<file path="src/rtl/bk_addsub_pipe_if.sv">
// Stream bundle for bk_addsub_pipe: operand beat in, result beat out, valid/ready on both sides.
// master = producer/consumer side, slave = the arithmetic unit.
interface bk_addsub_pipe_if #(
  parameter int unsigned WIDTH = 16,
  parameter int unsigned TAG_W = 4
);
  logic             in_valid;
  logic             in_ready;
  logic [WIDTH-1:0] in_a;
  logic [WIDTH-1:0] in_b;
  logic             in_cin;
  logic             in_sub;
  logic [TAG_W-1:0] in_tag;

  logic             out_valid;
  logic             out_ready;
  logic [WIDTH-1:0] out_sum;
  logic             out_cout;
  logic             out_ovf;
  logic [TAG_W-1:0] out_tag;

  modport master (
    output in_valid, in_a, in_b, in_cin, in_sub, in_tag, out_ready,
    input  in_ready, out_valid, out_sum, out_cout, out_ovf, out_tag
  );

  modport slave (
    input  in_valid, in_a, in_b, in_cin, in_sub, in_tag, out_ready,
    output in_ready, out_valid, out_sum, out_cout, out_ovf, out_tag
  );
endinterface

</file>
<file path="src/rtl/bk_addsub_pipe.sv">
// Three-stage pipelined add/subtract on a Brent-Kung prefix carry network with valid/ready flow.
// Define BK_ADDSUB_SAT_EN to clamp overflowing results to the signed extreme of operand A's sign.
module bk_addsub_pipe #(
  parameter int unsigned WIDTH = 16,
  parameter int unsigned TAG_W = 4
) (
  input  logic               clk,
  input  logic               rst_n,
  bk_addsub_pipe_if.slave    bus_io
);
  localparam int Levels = $clog2(WIDTH);
  localparam int W      = int'(WIDTH);

  // Stall chain: a stage moves when it is empty or its successor moves.
  logic adv1, adv2, adv3;

  // Stage 1 state
  logic             s1_valid_q;
  logic [WIDTH-1:0] s1_g_q, s1_p_q;
  logic             s1_c0_q, s1_a_msb_q, s1_b_msb_q;
  logic [TAG_W-1:0] s1_tag_q;

  // Stage 2 state
  logic             s2_valid_q;
  logic [WIDTH-1:0] s2_gg_q, s2_pg_q, s2_p_q;
  logic             s2_c0_q, s2_a_msb_q, s2_b_msb_q;
  logic [TAG_W-1:0] s2_tag_q;

  // Stage 3 (output) state
  logic             out_valid_q;
  logic [WIDTH-1:0] out_sum_q;
  logic             out_cout_q, out_ovf_q;
  logic [TAG_W-1:0] out_tag_q;

  // Next-state values
  logic [WIDTH-1:0] s1_bx_d, s1_g_d, s1_p_d;
  logic             s1_c0_d;
  logic [WIDTH-1:0] s2_gg_d, s2_pg_d;
  logic [WIDTH-1:0] dn_g;
  logic [WIDTH-1:0] carry, raw_sum;
  logic [WIDTH-1:0] out_sum_d;
  logic             out_cout_d, out_ovf_d;

  assign adv3 = !out_valid_q || bus_io.out_ready;
  assign adv2 = !s2_valid_q || adv3;
  assign adv1 = !s1_valid_q || adv2;

  assign bus_io.in_ready  = adv1;
  assign bus_io.out_valid = out_valid_q;
  assign bus_io.out_sum   = out_sum_q;
  assign bus_io.out_cout  = out_cout_q;
  assign bus_io.out_ovf   = out_ovf_q;
  assign bus_io.out_tag   = out_tag_q;

  // Subtraction is A + ~B + ~cin, so invert B and the carry-in up front.
  always_comb begin
    s1_bx_d = bus_io.in_sub ? ~bus_io.in_b : bus_io.in_b;
    s1_g_d  = bus_io.in_a & s1_bx_d;
    s1_p_d  = bus_io.in_a ^ s1_bx_d;
    s1_c0_d = bus_io.in_cin ^ bus_io.in_sub;
  end

  // Up-sweep. The carry-in is folded into bit 0 so every group G is a carry out of [i:0].
  always_comb begin
    s2_gg_d    = s1_g_q;
    s2_pg_d    = s1_p_q;
    s2_gg_d[0] = s1_g_q[0] | (s1_p_q[0] & s1_c0_q);
    for (int l = 0; l < Levels; l++) begin
      for (int i = 0; i < W; i++) begin
        if (((i + 1) % (2 ** (l + 1))) == 0) begin
          s2_gg_d[i] = s2_gg_d[i] | (s2_pg_d[i] & s2_gg_d[i - 2 ** l]);
          s2_pg_d[i] = s2_pg_d[i] & s2_pg_d[i - 2 ** l];
        end
      end
    end
  end

  // Down-sweep fills in the prefixes the up-sweep left partial.
  always_comb begin
    dn_g = s2_gg_q;
    for (int l = Levels - 2; l >= 0; l--) begin
      for (int i = 0; i < W; i++) begin
        if ((i + 1 >= 3 * 2 ** l) && (((i + 1 - 2 ** l) % (2 ** (l + 1))) == 0)) begin
          dn_g[i] = dn_g[i] | (s2_pg_q[i] & dn_g[i - 2 ** l]);
        end
      end
    end
  end

  always_comb begin
    carry      = {dn_g[WIDTH-2:0], s2_c0_q};
    raw_sum    = s2_p_q ^ carry;
    out_cout_d = dn_g[WIDTH-1];
    out_ovf_d  = (s2_a_msb_q == s2_b_msb_q) && (raw_sum[WIDTH-1] != s2_a_msb_q);
`ifdef BK_ADDSUB_SAT_EN
    if (out_ovf_d) begin
      out_sum_d = s2_a_msb_q ? {1'b1, {(WIDTH-1){1'b0}}} : {1'b0, {(WIDTH-1){1'b1}}};
    end else begin
      out_sum_d = raw_sum;
    end
`else
    out_sum_d = raw_sum;
`endif
  end

  always_ff @(posedge clk or negedge rst_n) begin
    if (!rst_n) begin
      s1_valid_q  <= 1'b0;
      s1_g_q      <= '0;
      s1_p_q      <= '0;
      s1_c0_q     <= 1'b0;
      s1_a_msb_q  <= 1'b0;
      s1_b_msb_q  <= 1'b0;
      s1_tag_q    <= '0;
      s2_valid_q  <= 1'b0;
      s2_gg_q     <= '0;
      s2_pg_q     <= '0;
      s2_p_q      <= '0;
      s2_c0_q     <= 1'b0;
      s2_a_msb_q  <= 1'b0;
      s2_b_msb_q  <= 1'b0;
      s2_tag_q    <= '0;
      out_valid_q <= 1'b0;
      out_sum_q   <= '0;
      out_cout_q  <= 1'b0;
      out_ovf_q   <= 1'b0;
      out_tag_q   <= '0;
    end else begin
      if (adv1) begin
        s1_valid_q <= bus_io.in_valid;
        if (bus_io.in_valid) begin
          s1_g_q     <= s1_g_d;
          s1_p_q     <= s1_p_d;
          s1_c0_q    <= s1_c0_d;
          s1_a_msb_q <= bus_io.in_a[WIDTH-1];
          s1_b_msb_q <= s1_bx_d[WIDTH-1];
          s1_tag_q   <= bus_io.in_tag;
        end
      end
      if (adv2) begin
        s2_valid_q <= s1_valid_q;
        if (s1_valid_q) begin
          s2_gg_q    <= s2_gg_d;
          s2_pg_q    <= s2_pg_d;
          s2_p_q     <= s1_p_q;
          s2_c0_q    <= s1_c0_q;
          s2_a_msb_q <= s1_a_msb_q;
          s2_b_msb_q <= s1_b_msb_q;
          s2_tag_q   <= s1_tag_q;
        end
      end
      if (adv3) begin
        out_valid_q <= s2_valid_q;
        if (s2_valid_q) begin
          out_sum_q  <= out_sum_d;
          out_cout_q <= out_cout_d;
          out_ovf_q  <= out_ovf_d;
          out_tag_q  <= s2_tag_q;
        end
      end
    end
  end

  // Ends of the group-propagate vector are never consumed by the down-sweep.
  logic unused_pg;
  assign unused_pg = ^{s2_pg_q[0], s2_pg_q[WIDTH-1]};

endmodule
</file>
<file path="src/flat_wrapper.sv">
// flat-port wrapper written by rule: the top's interface ports become plain ports
module bk_addsub_pipe_flat 
#(
  parameter int unsigned WIDTH = 16,
  parameter int unsigned TAG_W = 4
)
  (clk, rst_n, bus_io_in_valid, bus_io_in_a, bus_io_in_b, bus_io_in_cin, bus_io_in_sub, bus_io_in_tag, bus_io_out_ready, bus_io_in_ready, bus_io_out_valid, bus_io_out_sum, bus_io_out_cout, bus_io_out_ovf, bus_io_out_tag);
  bk_addsub_pipe_if #(.WIDTH(WIDTH), .TAG_W(TAG_W)) bus_io_i ();
  input  logic clk;
  input  logic rst_n;
  input wire logic [$bits(bus_io_i.in_valid)-1:0] bus_io_in_valid;
  input wire logic [$bits(bus_io_i.in_a)-1:0] bus_io_in_a;
  input wire logic [$bits(bus_io_i.in_b)-1:0] bus_io_in_b;
  input wire logic [$bits(bus_io_i.in_cin)-1:0] bus_io_in_cin;
  input wire logic [$bits(bus_io_i.in_sub)-1:0] bus_io_in_sub;
  input wire logic [$bits(bus_io_i.in_tag)-1:0] bus_io_in_tag;
  input wire logic [$bits(bus_io_i.out_ready)-1:0] bus_io_out_ready;
  output wire logic [$bits(bus_io_i.in_ready)-1:0] bus_io_in_ready;
  output wire logic [$bits(bus_io_i.out_valid)-1:0] bus_io_out_valid;
  output wire logic [$bits(bus_io_i.out_sum)-1:0] bus_io_out_sum;
  output wire logic [$bits(bus_io_i.out_cout)-1:0] bus_io_out_cout;
  output wire logic [$bits(bus_io_i.out_ovf)-1:0] bus_io_out_ovf;
  output wire logic [$bits(bus_io_i.out_tag)-1:0] bus_io_out_tag;
  assign bus_io_i.in_valid = bus_io_in_valid;
  assign bus_io_i.in_a = bus_io_in_a;
  assign bus_io_i.in_b = bus_io_in_b;
  assign bus_io_i.in_cin = bus_io_in_cin;
  assign bus_io_i.in_sub = bus_io_in_sub;
  assign bus_io_i.in_tag = bus_io_in_tag;
  assign bus_io_i.out_ready = bus_io_out_ready;
  assign bus_io_in_ready = bus_io_i.in_ready;
  assign bus_io_out_valid = bus_io_i.out_valid;
  assign bus_io_out_sum = bus_io_i.out_sum;
  assign bus_io_out_cout = bus_io_i.out_cout;
  assign bus_io_out_ovf = bus_io_i.out_ovf;
  assign bus_io_out_tag = bus_io_i.out_tag;
  bk_addsub_pipe #(.WIDTH(WIDTH), .TAG_W(TAG_W)) u_core (.clk(clk), .rst_n(rst_n), .bus_io(bus_io_i));
endmodule
</file>
<file path="config.mk">
export PLATFORM = ihp-sg13g2
export DESIGN_NAME = bk_addsub_pipe_flat
export DESIGN_NICKNAME = d
export VERILOG_FILES = /design/src/rtl/bk_addsub_pipe_if.sv /design/src/rtl/bk_addsub_pipe.sv /design/src/flat_wrapper.sv
export SDC_FILE = /design/constraint.sdc
export NUM_CORES = 1
export LEC_CHECK = 0
export ABC_AREA = 1
export BUFFER_PORTS_ARGS = -buffer_cell sg13g2_buf_2
export CAP_MARGIN = 30
export CORE_AREA = 20 20 150 153
export CTS_BUF_LIST = sg13g2_buf_4 sg13g2_buf_8
export CTS_CLUSTER_SIZE = 4
export DETAILED_ROUTE_END_ITERATION = 6
export DIE_AREA = 0 0 170 173
export GPL_TIMING_DRIVEN = 1
export MAX_ROUTING_LAYER = Metal4
export PLACE_DENSITY_LB_ADDON = 0.15
export SYNTH_ARGS = -nofsm -noshare
export SYNTH_HDL_FRONTEND = slang
export SYNTH_SLANG_ARGS = --single-unit
</file>
<file path="constraint.sdc">
create_clock -name clk -period 1.14 [get_ports clk]
set_clock_uncertainty 0.15 [all_clocks]
set_input_delay 0.228 -clock clk [delete_from_list [all_inputs] [get_ports clk]]
set_output_delay 0.228 -clock clk [all_outputs]
set_load 0.005 [all_outputs]
</file>
==> flow_summary.yaml, run 1 <==
clock_network:
  clkTransAtPathRegs_ns: 0.04
  cts_max_level: 4
  cts.sinks: 107
  cts_made_buffers: 17
  cts_tree: "done"
  cts_buffer_depth: 2
  cts_root_buffer: "buf_4"
  clk_latency_ns: 0.34
floorplan:
  chipHeight_um: 173
  io_pins: 66
  dieWidth_um: 170
  row_count: 34
  initial_core_util: 0.528
  die-area_um2: 29400
  core_um2: 16700
  nWellTaps: 0
synth:
  yosysSeqAreaShare: 0.596
  synthSimpleGateAreaFrac: 0.141
  synth_top_area_cell: "dfrbpq_1"
  synth_comb_area_leader: "simple AND/OR/NAND/NOR gates"
  synth_area_um2: 8790
  syn_nets: 521
  synth-seq-cells: 107
  synth_compound_area_frac: 0.112
  yosysWarnings: 1
  synthDominantCellAreaShare: 0.596
  synth.distinct_cells: 25
  synth-xor-area-share: 0.0528
  synth.area.top_cells: "dfrbpq_1 (60%), o21ai_1 (6.1%), nand2_1 (5.1%)"
  synthMuxAreaShare: 0.0371
  syn_area_per_cell_um2: 18.4
  syn_inst: 479
detailed_routing:
  drt-initial-drc-count: 109
  first_pass_iters: 4
  via_count: 3649
  wl_per_cell_um: 22.7
  wl_um: 15300
  drc: 0
  ant_nets: 0
  routed_via_density: 5.40
grt:
  grt_start_max_net_pins: 17
  metal2_usage: 0.179
  grt_overflow: 0
  gr-usage-metal4: 0
  grt_use_total: 0.0968
  grt_pass1_vias: 3800
  grt.busiest_layer: "Metal2"
  grt_pass1_wl_um: 23700
  antenna_found_initial: 0
  gr-usage-metal3: 0.108
sta:
  finalHoldViolations: 0
  report.final.slew_viol_count: 0
  clock.fmax_ghz: 0.757
  setup_viol_count_final: 67
  setup_tns_ns: -2.86
  rsz0062_at_grt: "true"
  max_slew.worst_pin.slew_ns: 0.233
  min_period_ns: 1.32
  fin_ws_ns: -0.181
  slew_headroom: 0.907
  drv_fanout: 1
  period_share: 1.16
setup_path:
  slowest_stage: "dfrbpq_1"
  cp_max_fo: 2
  critPathLaunchType: "flop"
  arrival_ns: 0.94
  crit_type: "flop to primary output"
  cp.required_ns: 0.76
  critPathCaptureType: "primary output"
  path_cells: "nand3_1 > nand2b_2 > buf_2 > buf_2"
  cpPeakStageDelay_ns: 0.19
  cp_common_cell: "buf_2"
final_layout:
  layout_common_cells: "dfrbpq_1 (104), buf_2 (78), o21ai_1 (59)"
  drive_gt1_frac: 0.351
  mostFrequentLayoutCell: "dfrbpq_1"
  final_net_count: 705
  fillers: 698
  antennaDiodeCount: 0
  layout-area-overhead-vs-synth_pct: 36.0
  regArea_um2: 5250
  multi_input_comb_area_um2: 3280
power:
  power.density_nw_per_um2: 1030
  peakVddDrop_mv: 8.91
  p_leak_nw: 410
outcome:
  violations: "fanout limit, setup timing"
  status: "complete, but fails checks"
min_path:
  hold_class: "primary input to flop"
placement:
  post-place-ws_ns: -0.163
  io_buffers: 65
  gp_congestion: 0.623
  hpwl_um: 11100
job:
  max-cap-violations: 0
==> what timing repair did <==
| action | 4_1_cts | 5_1_grt |
|---|---|---|
| setup buffers | 11 | 17 |
| gates resized for setup | 33 | 91 |
| setup endpoints to repair | 27 | 95 |
| hold endpoints to repair | 32 | 2 |
| pin swaps | 4 | 8 |
| hold buffers | 20 | 1 |
==> through the flow <==
stage | instance area, um^2 | utilization | hold WS (ns) | total power, mW | cells
2_1_floorplan | 8790 | - | 0.116 | 8.55 | 479
3_3_place_gp | 10100 | 0.607 | 0.128 | 9.62 | 601
3_5_place_dp | 10100 | 0.607 | 0.129 | 9.70 | 601
4_1_cts | 11200 | 0.672 | 0.000495 | 11.9 | 664
5_1_grt | 12000 | 0.718 | 0.00575 | 13.0 | 676
6_report | 12000 | 0.718 | 0.0123 | 12.4 | 676
==> kinds of logic (layout without fill, tap and decap cells) <==
family / after synthesis / after routing
xor+xnor: 32 / 32
flops: 107 / 107
compound gates: 106 / 106
mux: 18 / 18
buf+inv: 65 / 262
simple gates: 151 / 151
==> final timing paths <==
| path | startpoint | endpoint | slack [ns] | cells after the start |
|---|---|---|---|---|
| worst max-delay path | u_core.s2_valid_q | bus_io_in_ready | -0.18 | 4 |
| worst min-delay path | bus_io_out_ready | u_core.bus_io.out_valid | 0.01 | 5 |
| worst max register to register | u_core.s1_p_q[0] | u_core.s2_gg_q[15] | -0.13 | 18 |
| worst min register to register | u_core.bus_io.out_sum[4] | u_core.bus_io.out_sum[4] | 0.14 | 2 |
| max in group asynchronous | rst_n | u_core.s2_p_q[4] | 0.49 | 3 |
| min in group asynchronous | rst_n | u_core.s2_c0_q | 0.04 | 1 |
==> Yosys cell counts <==
master,n
buf_8,5
xor2_1,9
nand2b_1,21
mux2_1,18
buf_1,4
inv_1,38
nor2b_1,15
buf_4,4
inv_2,6
dfrbpq_1,107
a21o_1,1
a21oi_2,3
nor3_1,2
o21ai_1,59
buf_2,7
a21oi_1,42
xnor2_1,23
inv_4,1
nand3b_1,1
nand2_1,62
nand2b_2,1
nand2_2,17
nand3_1,2
nor2_1,30
a221oi_1,1
==> state kept, by name, indices dropped and copies added (netlist names) <==
name / flops
u_core.bus_io.out_cout: 1
u_core.bus_io.out_ovf: 1
u_core.bus_io.out_sum: 16
u_core.bus_io.out_tag: 4
u_core.bus_io.out_valid: 1
u_core.s1_a_msb_q: 1
u_core.s1_b_msb_q: 1
u_core.s1_c0_q: 1
u_core.s1_g_q: 16
u_core.s1_p_q: 16
u_core.s1_tag_q: 4
u_core.s1_valid_q: 1
u_core.s2_a_msb_q: 1
u_core.s2_b_msb_q: 1
u_core.s2_c0_q: 1
u_core.s2_gg_q: 16
u_core.s2_p_q: 16
u_core.s2_pg_q: 4
u_core.s2_tag_q: 4
u_core.s2_valid_q: 1
==> critical path: cells and delay by family, from the launching register on <==
kind	cells	cell delay [ns]
simple gates	2	0.26
buf+inv	2	0.17
flops	1	0.19
==> metal layers <==
metal,wire [um],vias to the layer above
Metal5,0,-
Metal4,123,0
Metal3,6470,28
Metal2,8750,1606
Metal1,-,2015
==> area by class of cell <==
cell class / count / share of cell area
multi-input combinational: 307 / 0.274
timing repair buffer: 185 / 0.224
clock inverter: 15 / 0.00683
inverter: 45 / 0.0235
sequential: 107 / 0.439
clock buffer: 17 / 0.0328
==> power breakdown <==
group | total, mW | switching, mW | internal [mW]
Combinational | 3.17 | 1.36 | 1.82
Sequential | 7.18 | 0.487 | 6.69
Clock | 2.02 | 0.923 | 1.10
Total | 12.4 | 2.77 | 9.61
Note: power is estimated with default switching activity, not from simulation.
==> run 2: changes to the inputs <==
--- a/config.mk
+++ b/config.mk
@@ -16,6 +16,7 @@
 export GPL_TIMING_DRIVEN = 1
 export MAX_ROUTING_LAYER = Metal4
 export PLACE_DENSITY_LB_ADDON = 0.15
+export SKIP_LAST_GASP = 1
 export SYNTH_ARGS = -nofsm -noshare
 export SYNTH_HDL_FRONTEND = slang
 export SYNTH_SLANG_ARGS = --single-unit
==> constraint.sdc (replaced) <==
create_clock -name clk -period 1.1 [get_ports clk]
set_clock_uncertainty 0.15 [all_clocks]
set_input_delay 0.22 -clock clk [delete_from_list [all_inputs] [get_ports clk]]
set_output_delay 0.22 -clock clk [all_outputs]
set_load 0.005 [all_outputs]
==> run 2 against run 1 <==
Against the previous run:
- the flow still finishes with violations (fanout limit, setup timing)
- hold slack improved by 0.016 ns
- non-clock buffer count up 3
- worst setup slack lost 0.0043 ns
- final cell count up 0.44%
- utilization decreased by 3.5 points
- critical endpoint unchanged
==> flow_summary.yaml, run 2 (synthesis results as in run 1) <==
outcome:
  status: "complete, but fails checks"
  violations: "fanout limit, setup timing"
clock_network:
  cts_tree: "done"
  cts_root_buffer: "buf_4"
  clk_latency_ns: 0.34
  cts.sinks: 107
  cts_max_level: 4
  cts_made_buffers: 17
  cts_buffer_depth: 2
  clkTransAtPathRegs_ns: 0.04
placement:
  place_area_um2: 10100
  io_buffers: 65
  dp_cells: 614
  hpwl_um: 11200
  gp_congestion: 0.620
detailed_routing:
  wl_metal2_um: 8000
  first_pass_iters: 4
  drc: 0
  drt-initial-drc-count: 108
  wl_metal3_um: 6550
  wl_metal4_um: 217
  via_count: 3603
  wl_um: 14800
  wl_per_cell_um: 21.7
  routed_via_density: 5.31
  ant_nets: 0
sta:
  clock.fmax_ghz: 0.778
  setup_viol_count_final: 43
  period_share: 1.17
  rsz0062_at_grt: "true"
  report.final.slew_viol_count: 0
  fin_ws_ns: -0.185
  min_period_ns: 1.29
  finalHoldViolations: 0
  slew_headroom: 0.921
  drv_fanout: 1
  max_slew.worst_pin.slew_ns: 0.197
power:
  power_mw: 12.3
  peakVddDrop_mv: 9.43
  power.density_nw_per_um2: 1080
  p_leak_nw: 426
setup_path:
  path_cells: "nand3_1 > nand2b_2 > buf_2 > buf_2"
  slowest_stage: "dfrbpq_1"
  arrival_ns: 0.92
  cp_common_cell: "buf_2"
  cp_num_buf_inv: 2
  critical-path-top-delay-family: "simple AND/OR/NAND/NOR gates"
  critPathLaunchType: "flop"
  crit_type: "flop to primary output"
  cp.required_ns: 0.73
  cpPeakStageDelay_ns: 0.19
  critPathCaptureType: "primary output"
  cp_max_fo: 2
floorplan:
  core_um2: 16700
  dieWidth_um: 170
  initial_core_util: 0.528
  nWellTaps: 0
  die-area_um2: 29400
  chipHeight_um: 173
  io_pins: 66
  row_count: 34
final_layout:
  fin_cells: 679
  fin_util: 0.683
  mostFrequentLayoutCell: "dfrbpq_1"
  layout_common_cells: "dfrbpq_1 (103), buf_2 (82), nand2_1 (60)"
  finalInstanceArea_um2: 11400
  layout-area-overhead-vs-synth_pct: 29.4
  fillers: 760
  final_net_count: 708
  drive_gt1_frac: 0.267
  antennaDiodeCount: 0
grt:
  grt_start_max_net_pins: 17
  grt_pass1_wl_um: 23700
  grt_use_total: 0.0965
  grt_pass1_vias: 3919
  antenna_found_initial: 0
  grt_overflow: 0
min_path:
  hold_class: "primary input to async pin"
job:
  max-cap-violations: 0
[run 2: path summary, 6_finish.rpt]
check                                              start                  endpoint  slack [ns]  cells past startpoint
worst max-delay path                   u_core.s2_valid_q           bus_io_in_ready       -0.19                      4
worst min-delay path                               rst_n  u_core.bus_io.out_tag[1]        0.03                      1
worst max register to register          u_core.s1_p_q[0]        u_core.s2_gg_q[15]       -0.12                     18
worst min register to register  u_core.bus_io.out_tag[1]  u_core.bus_io.out_tag[1]        0.14                      2
max in group asynchronous                          rst_n  u_core.bus_io.out_tag[0]        0.48                      3
min in group clk                          bus_io_in_b[5]          u_core.s1_p_q[5]        0.04                      5
[run 2: cell type report]
| type | instances | area (um^2) | area share |
|---|---|---|---|
| multi-input cells | 307 | 3090 | 0.272 |
| clock inverters | 15 | 81.6 | 0.00718 |
| flip-flops and latches | 107 | 5250 | 0.461 |
| clock buffers | 17 | 392 | 0.0345 |
| repair buffers | 188 | 2290 | 0.201 |
| inverters | 45 | 272 | 0.0239 |
[run 2: worst register-to-register path: stages (launching register included)]
cell and delay [ns]:
dfrbpq_2 0.19, nand2_2 0.05, nand2_2 0.04, nand2_2 0.04, nand2_2 0.04, nand2_2 0.05
nand2_2 0.03, nand2_2 0.04, nand2_2 0.04, nand2_2 0.05, nand2_2 0.03, nand2_2 0.05
nand2_2 0.03, nand2_2 0.04, nand2_2 0.04, nand2_2 0.05, nand2_2 0.03, nand2_2 0.05
a21oi_2 0.05
[run 2: power breakdown]
group | total [mW] | switching (mW) | internal (mW)
clock network | 2.07 | 0.932 | 1.14
logic | 2.83 | 1.30 | 1.53
registers | 7.40 | 0.466 | 6.94
[run 2: routing by layer]
metal,GRT usage,share of wire
Metal3,0.112,0.44
Metal5,-,0
Metal4,0.000761,0.015
Metal2,0.173,0.54
[run 2: metrics by stage]
stage               hold slack [ns]  setup TNS [ns]  worst slack (ns)
finish                       0.0282           -1.29            -0.185
global route                 0.0140           -6.91            -0.267
CTS                          0.0220           -5.07            -0.199
detailed placement            0.130           -5.79            -0.124
global placement              0.126           -4.11            -0.101
floorplan                     0.116         -0.0539           -0.0382
[run 2: repair_timing]
item,CTS,global route
setup buffers,11,8
cloned,0,0
hold buffers,21,0
endpoints found under the setup margin,16,89
gates resized for setup,23,24
pin swaps,6,6
endpoints found under the hold margin,33,0
==> run 3: changes to the inputs <==
--- a/config.mk
+++ b/config.mk
@@ -8,11 +8,11 @@
 export ABC_AREA = 1
 export BUFFER_PORTS_ARGS = -buffer_cell sg13g2_buf_2
 export CAP_MARGIN = 30
-export CORE_AREA = 20 20 150 153
+export CORE_AREA = 20 20 145 148
 export CTS_BUF_LIST = sg13g2_buf_4 sg13g2_buf_8
 export CTS_CLUSTER_SIZE = 4
 export DETAILED_ROUTE_END_ITERATION = 6
-export DIE_AREA = 0 0 170 173
+export DIE_AREA = 0 0 165 168
 export GPL_TIMING_DRIVEN = 1
 export MAX_ROUTING_LAYER = Metal4
 export PLACE_DENSITY_LB_ADDON = 0.15
==> constraint.sdc (replaced) <==
create_clock -name clk -period 1.3 [get_ports clk]
set_clock_uncertainty 0.15 [all_clocks]
set_input_delay 0.26 -clock clk [delete_from_list [all_inputs] [get_ports clk]]
set_output_delay 0.26 -clock clk [all_outputs]
set_load 0.005 [all_outputs]
==> run 3 against run 2 <==
Against the previous run:
- the run ends with fanout limit unresolved
- first-iteration DRC count increased by 50%
- power is 19% lower
- critical path depth down 1
- non-clock buffer count is 45 lower
- via count decreased by 4.5%
- utilization is 1.4 points lower
- die area fell by 5.7%
- worst setup slack improved by 0.21 ns
- final area decreased by 8.4%
- final cell count shrank 8.1%
- global-route usage rose by 0.064 points
- largest cell class unchanged
- hold slack got worse by 0.011 ns
==> flow_summary.yaml, run 3 (synthesis results as in run 1) <==
outcome:
  status: "complete, but fails checks"
  violations: "fanout limit"
detailed_routing:
  ant_nets: 0
  drt-initial-drc-count: 162
  routed_via_density: 5.52
  wl_um: 13900
  wl_per_cell_um: 22.3
  drc: 0
  first_pass_iters: 4
  via_count: 3442
final_layout:
  antennaDiodeCount: 0
  finalInstanceArea_um2: 10400
  final_net_count: 663
  fin_cells: 624
  layout_common_cells: "dfrbpq_1 (106), buf_2 (79), nand2_1 (61)"
  mostFrequentLayoutCell: "dfrbpq_1"
  fin_util: 0.669
  drive_gt1_frac: 0.228
  layout-area-overhead-vs-synth_pct: 18.5
clock_network:
  cts_tree: "done"
  clk_latency_ns: 0.34
  cts.sinks: 107
  cts_root_buffer: "buf_4"
  cts_max_level: 4
  cts_made_buffers: 17
  clkTransAtPathRegs_ns: 0.04
  cts_buffer_depth: 2
grt:
  grt_overflow: 0
  grt_start_max_net_pins: 17
  antenna_found_initial: 0
  grt_pass1_wl_um: 22500
  grt_use_total: 0.0972
  grt_pass1_vias: 3675
sta:
  finalHoldViolations: 0
  period_share: 0.981
  setup_viol_count_final: 0
  fin_hold_ws_ns: 0.0176
  rsz0062_at_grt: "true"
  setup_tns_ns: 0
  fin_ws_ns: 0.0248
  drv_fanout: 1
  max_slew.worst_pin.slew_ns: 0.234
  report.final.slew_viol_count: 0
  slew_headroom: 0.907
  clock.fmax_ghz: 0.784
  min_period_ns: 1.28
placement:
  post-place-ws_ns: -0.167
  hpwl_um: 11000
  dp_cells: 587
  place_area_um2: 9800
  gp_congestion: 0.623
  io_buffers: 65
floorplan:
  core_um2: 15600
  chipHeight_um: 168
  dieWidth_um: 165
  initial_core_util: 0.565
  die-area_um2: 27700
  row_count: 33
  nWellTaps: 0
  io_pins: 66
setup_path:
  worstRegToRegCells: 18
  crit_type: "flop to primary output"
  path_cells: "nand3_1 > nand2b_2 > buf_2"
  arrival_ns: 0.87
  regToRegSetupSlack_ns: 0.05
  cp_max_fo: 3
  critPathLaunchType: "flop"
  cp.required_ns: 0.89
  r2r-end: "u_core.s2_gg_q[15]"
  cpPeakStageDelay_ns: 0.19
  critPathCaptureType: "primary output"
  rr_startpoint: "u_core.s1_p_q[0]"
  slowest_stage: "dfrbpq_1"
min_path:
  hold-path-endpoint: "u_core.s1_p_q[6]"
  holdCritStartpoint: "bus_io_in_a[6]"
  hold_class: "primary input to flop"
  hold_depth: 4
power:
  power_mw: 10.0
  power.density_nw_per_um2: 962
  peakVddDrop_mv: 11.9
  p_leak_nw: 396
job:
  max-cap-violations: 0
==> run 3: changes by cell type in the layout (fill, tap and decap cells not counted), sizes merged <==
cell / before / now
dlygate4sd3: 21 / 7
buf: 184 / 153
inv: 60 / 50
==> run 3: area by class of cell <==
type / count / area [um^2]
multi-input cells: 307 / 3020
inverters: 45 / 261
flip-flops and latches: 107 / 5240
clock buffers: 17 / 392
fillers: 728 / 5150
clock inverters: 5 / 27.2
repair buffers: 143 / 1470
==> run 3: worst max-delay path by stage <==
stage	startpoint	endpoint	slack (ns)	depth (start not counted)
global route	u_core.s1_p_q[0]	u_core.s2_gg_q[15]	-0.05	18
detailed placement	bus_io_out_ready	u_core.s1_tag_q[3]	-0.17	8
finish	u_core.s2_valid_q	bus_io_in_ready	0.02	3
CTS	u_core.s2_valid_q	u_core.s1_tag_q[3]	0.02	6
global placement	bus_io_out_ready	u_core.s1_p_q[7]	0.01	9
floorplan	bus_io_out_ready	u_core.s1_b_msb_q	0.13	7
==> run 3: what timing repair did <==
item / 4_1_cts / 5_1_grt
hold buffers: 7 / 0
resized for setup: 0 / 6
endpoints found under the setup margin: 7 / 35
setup buffers: 5 / 4
pin swaps: 1 / 1
hold endpoints to repair: 7 / 0
==> run 3: power by group <==
group	total [mW]	internal [mW]	switching, mW
Sequential	6.26	5.86	0.393
Clock	1.68	0.940	0.739
Combinational	2.09	1.07	1.01
Total	10.0	7.88	2.14
==> run 3: routing by layer <==
metal | vias to the layer above | global-route usage | routed length, um
Metal5 | - | - | 0
Metal1 | 1917 | - | -
Metal2 | 1499 | 0.177 | 7780
Metal3 | 26 | 0.111 | 6050
Metal4 | 0 | 0 | 93
==> run 3: critical path: cells and delay by family (launching register included) <==
kind | cells | cell delay, ns
buf+inv | 1 | 0.09
flops | 1 | 0.19
simple gates | 2 | 0.24
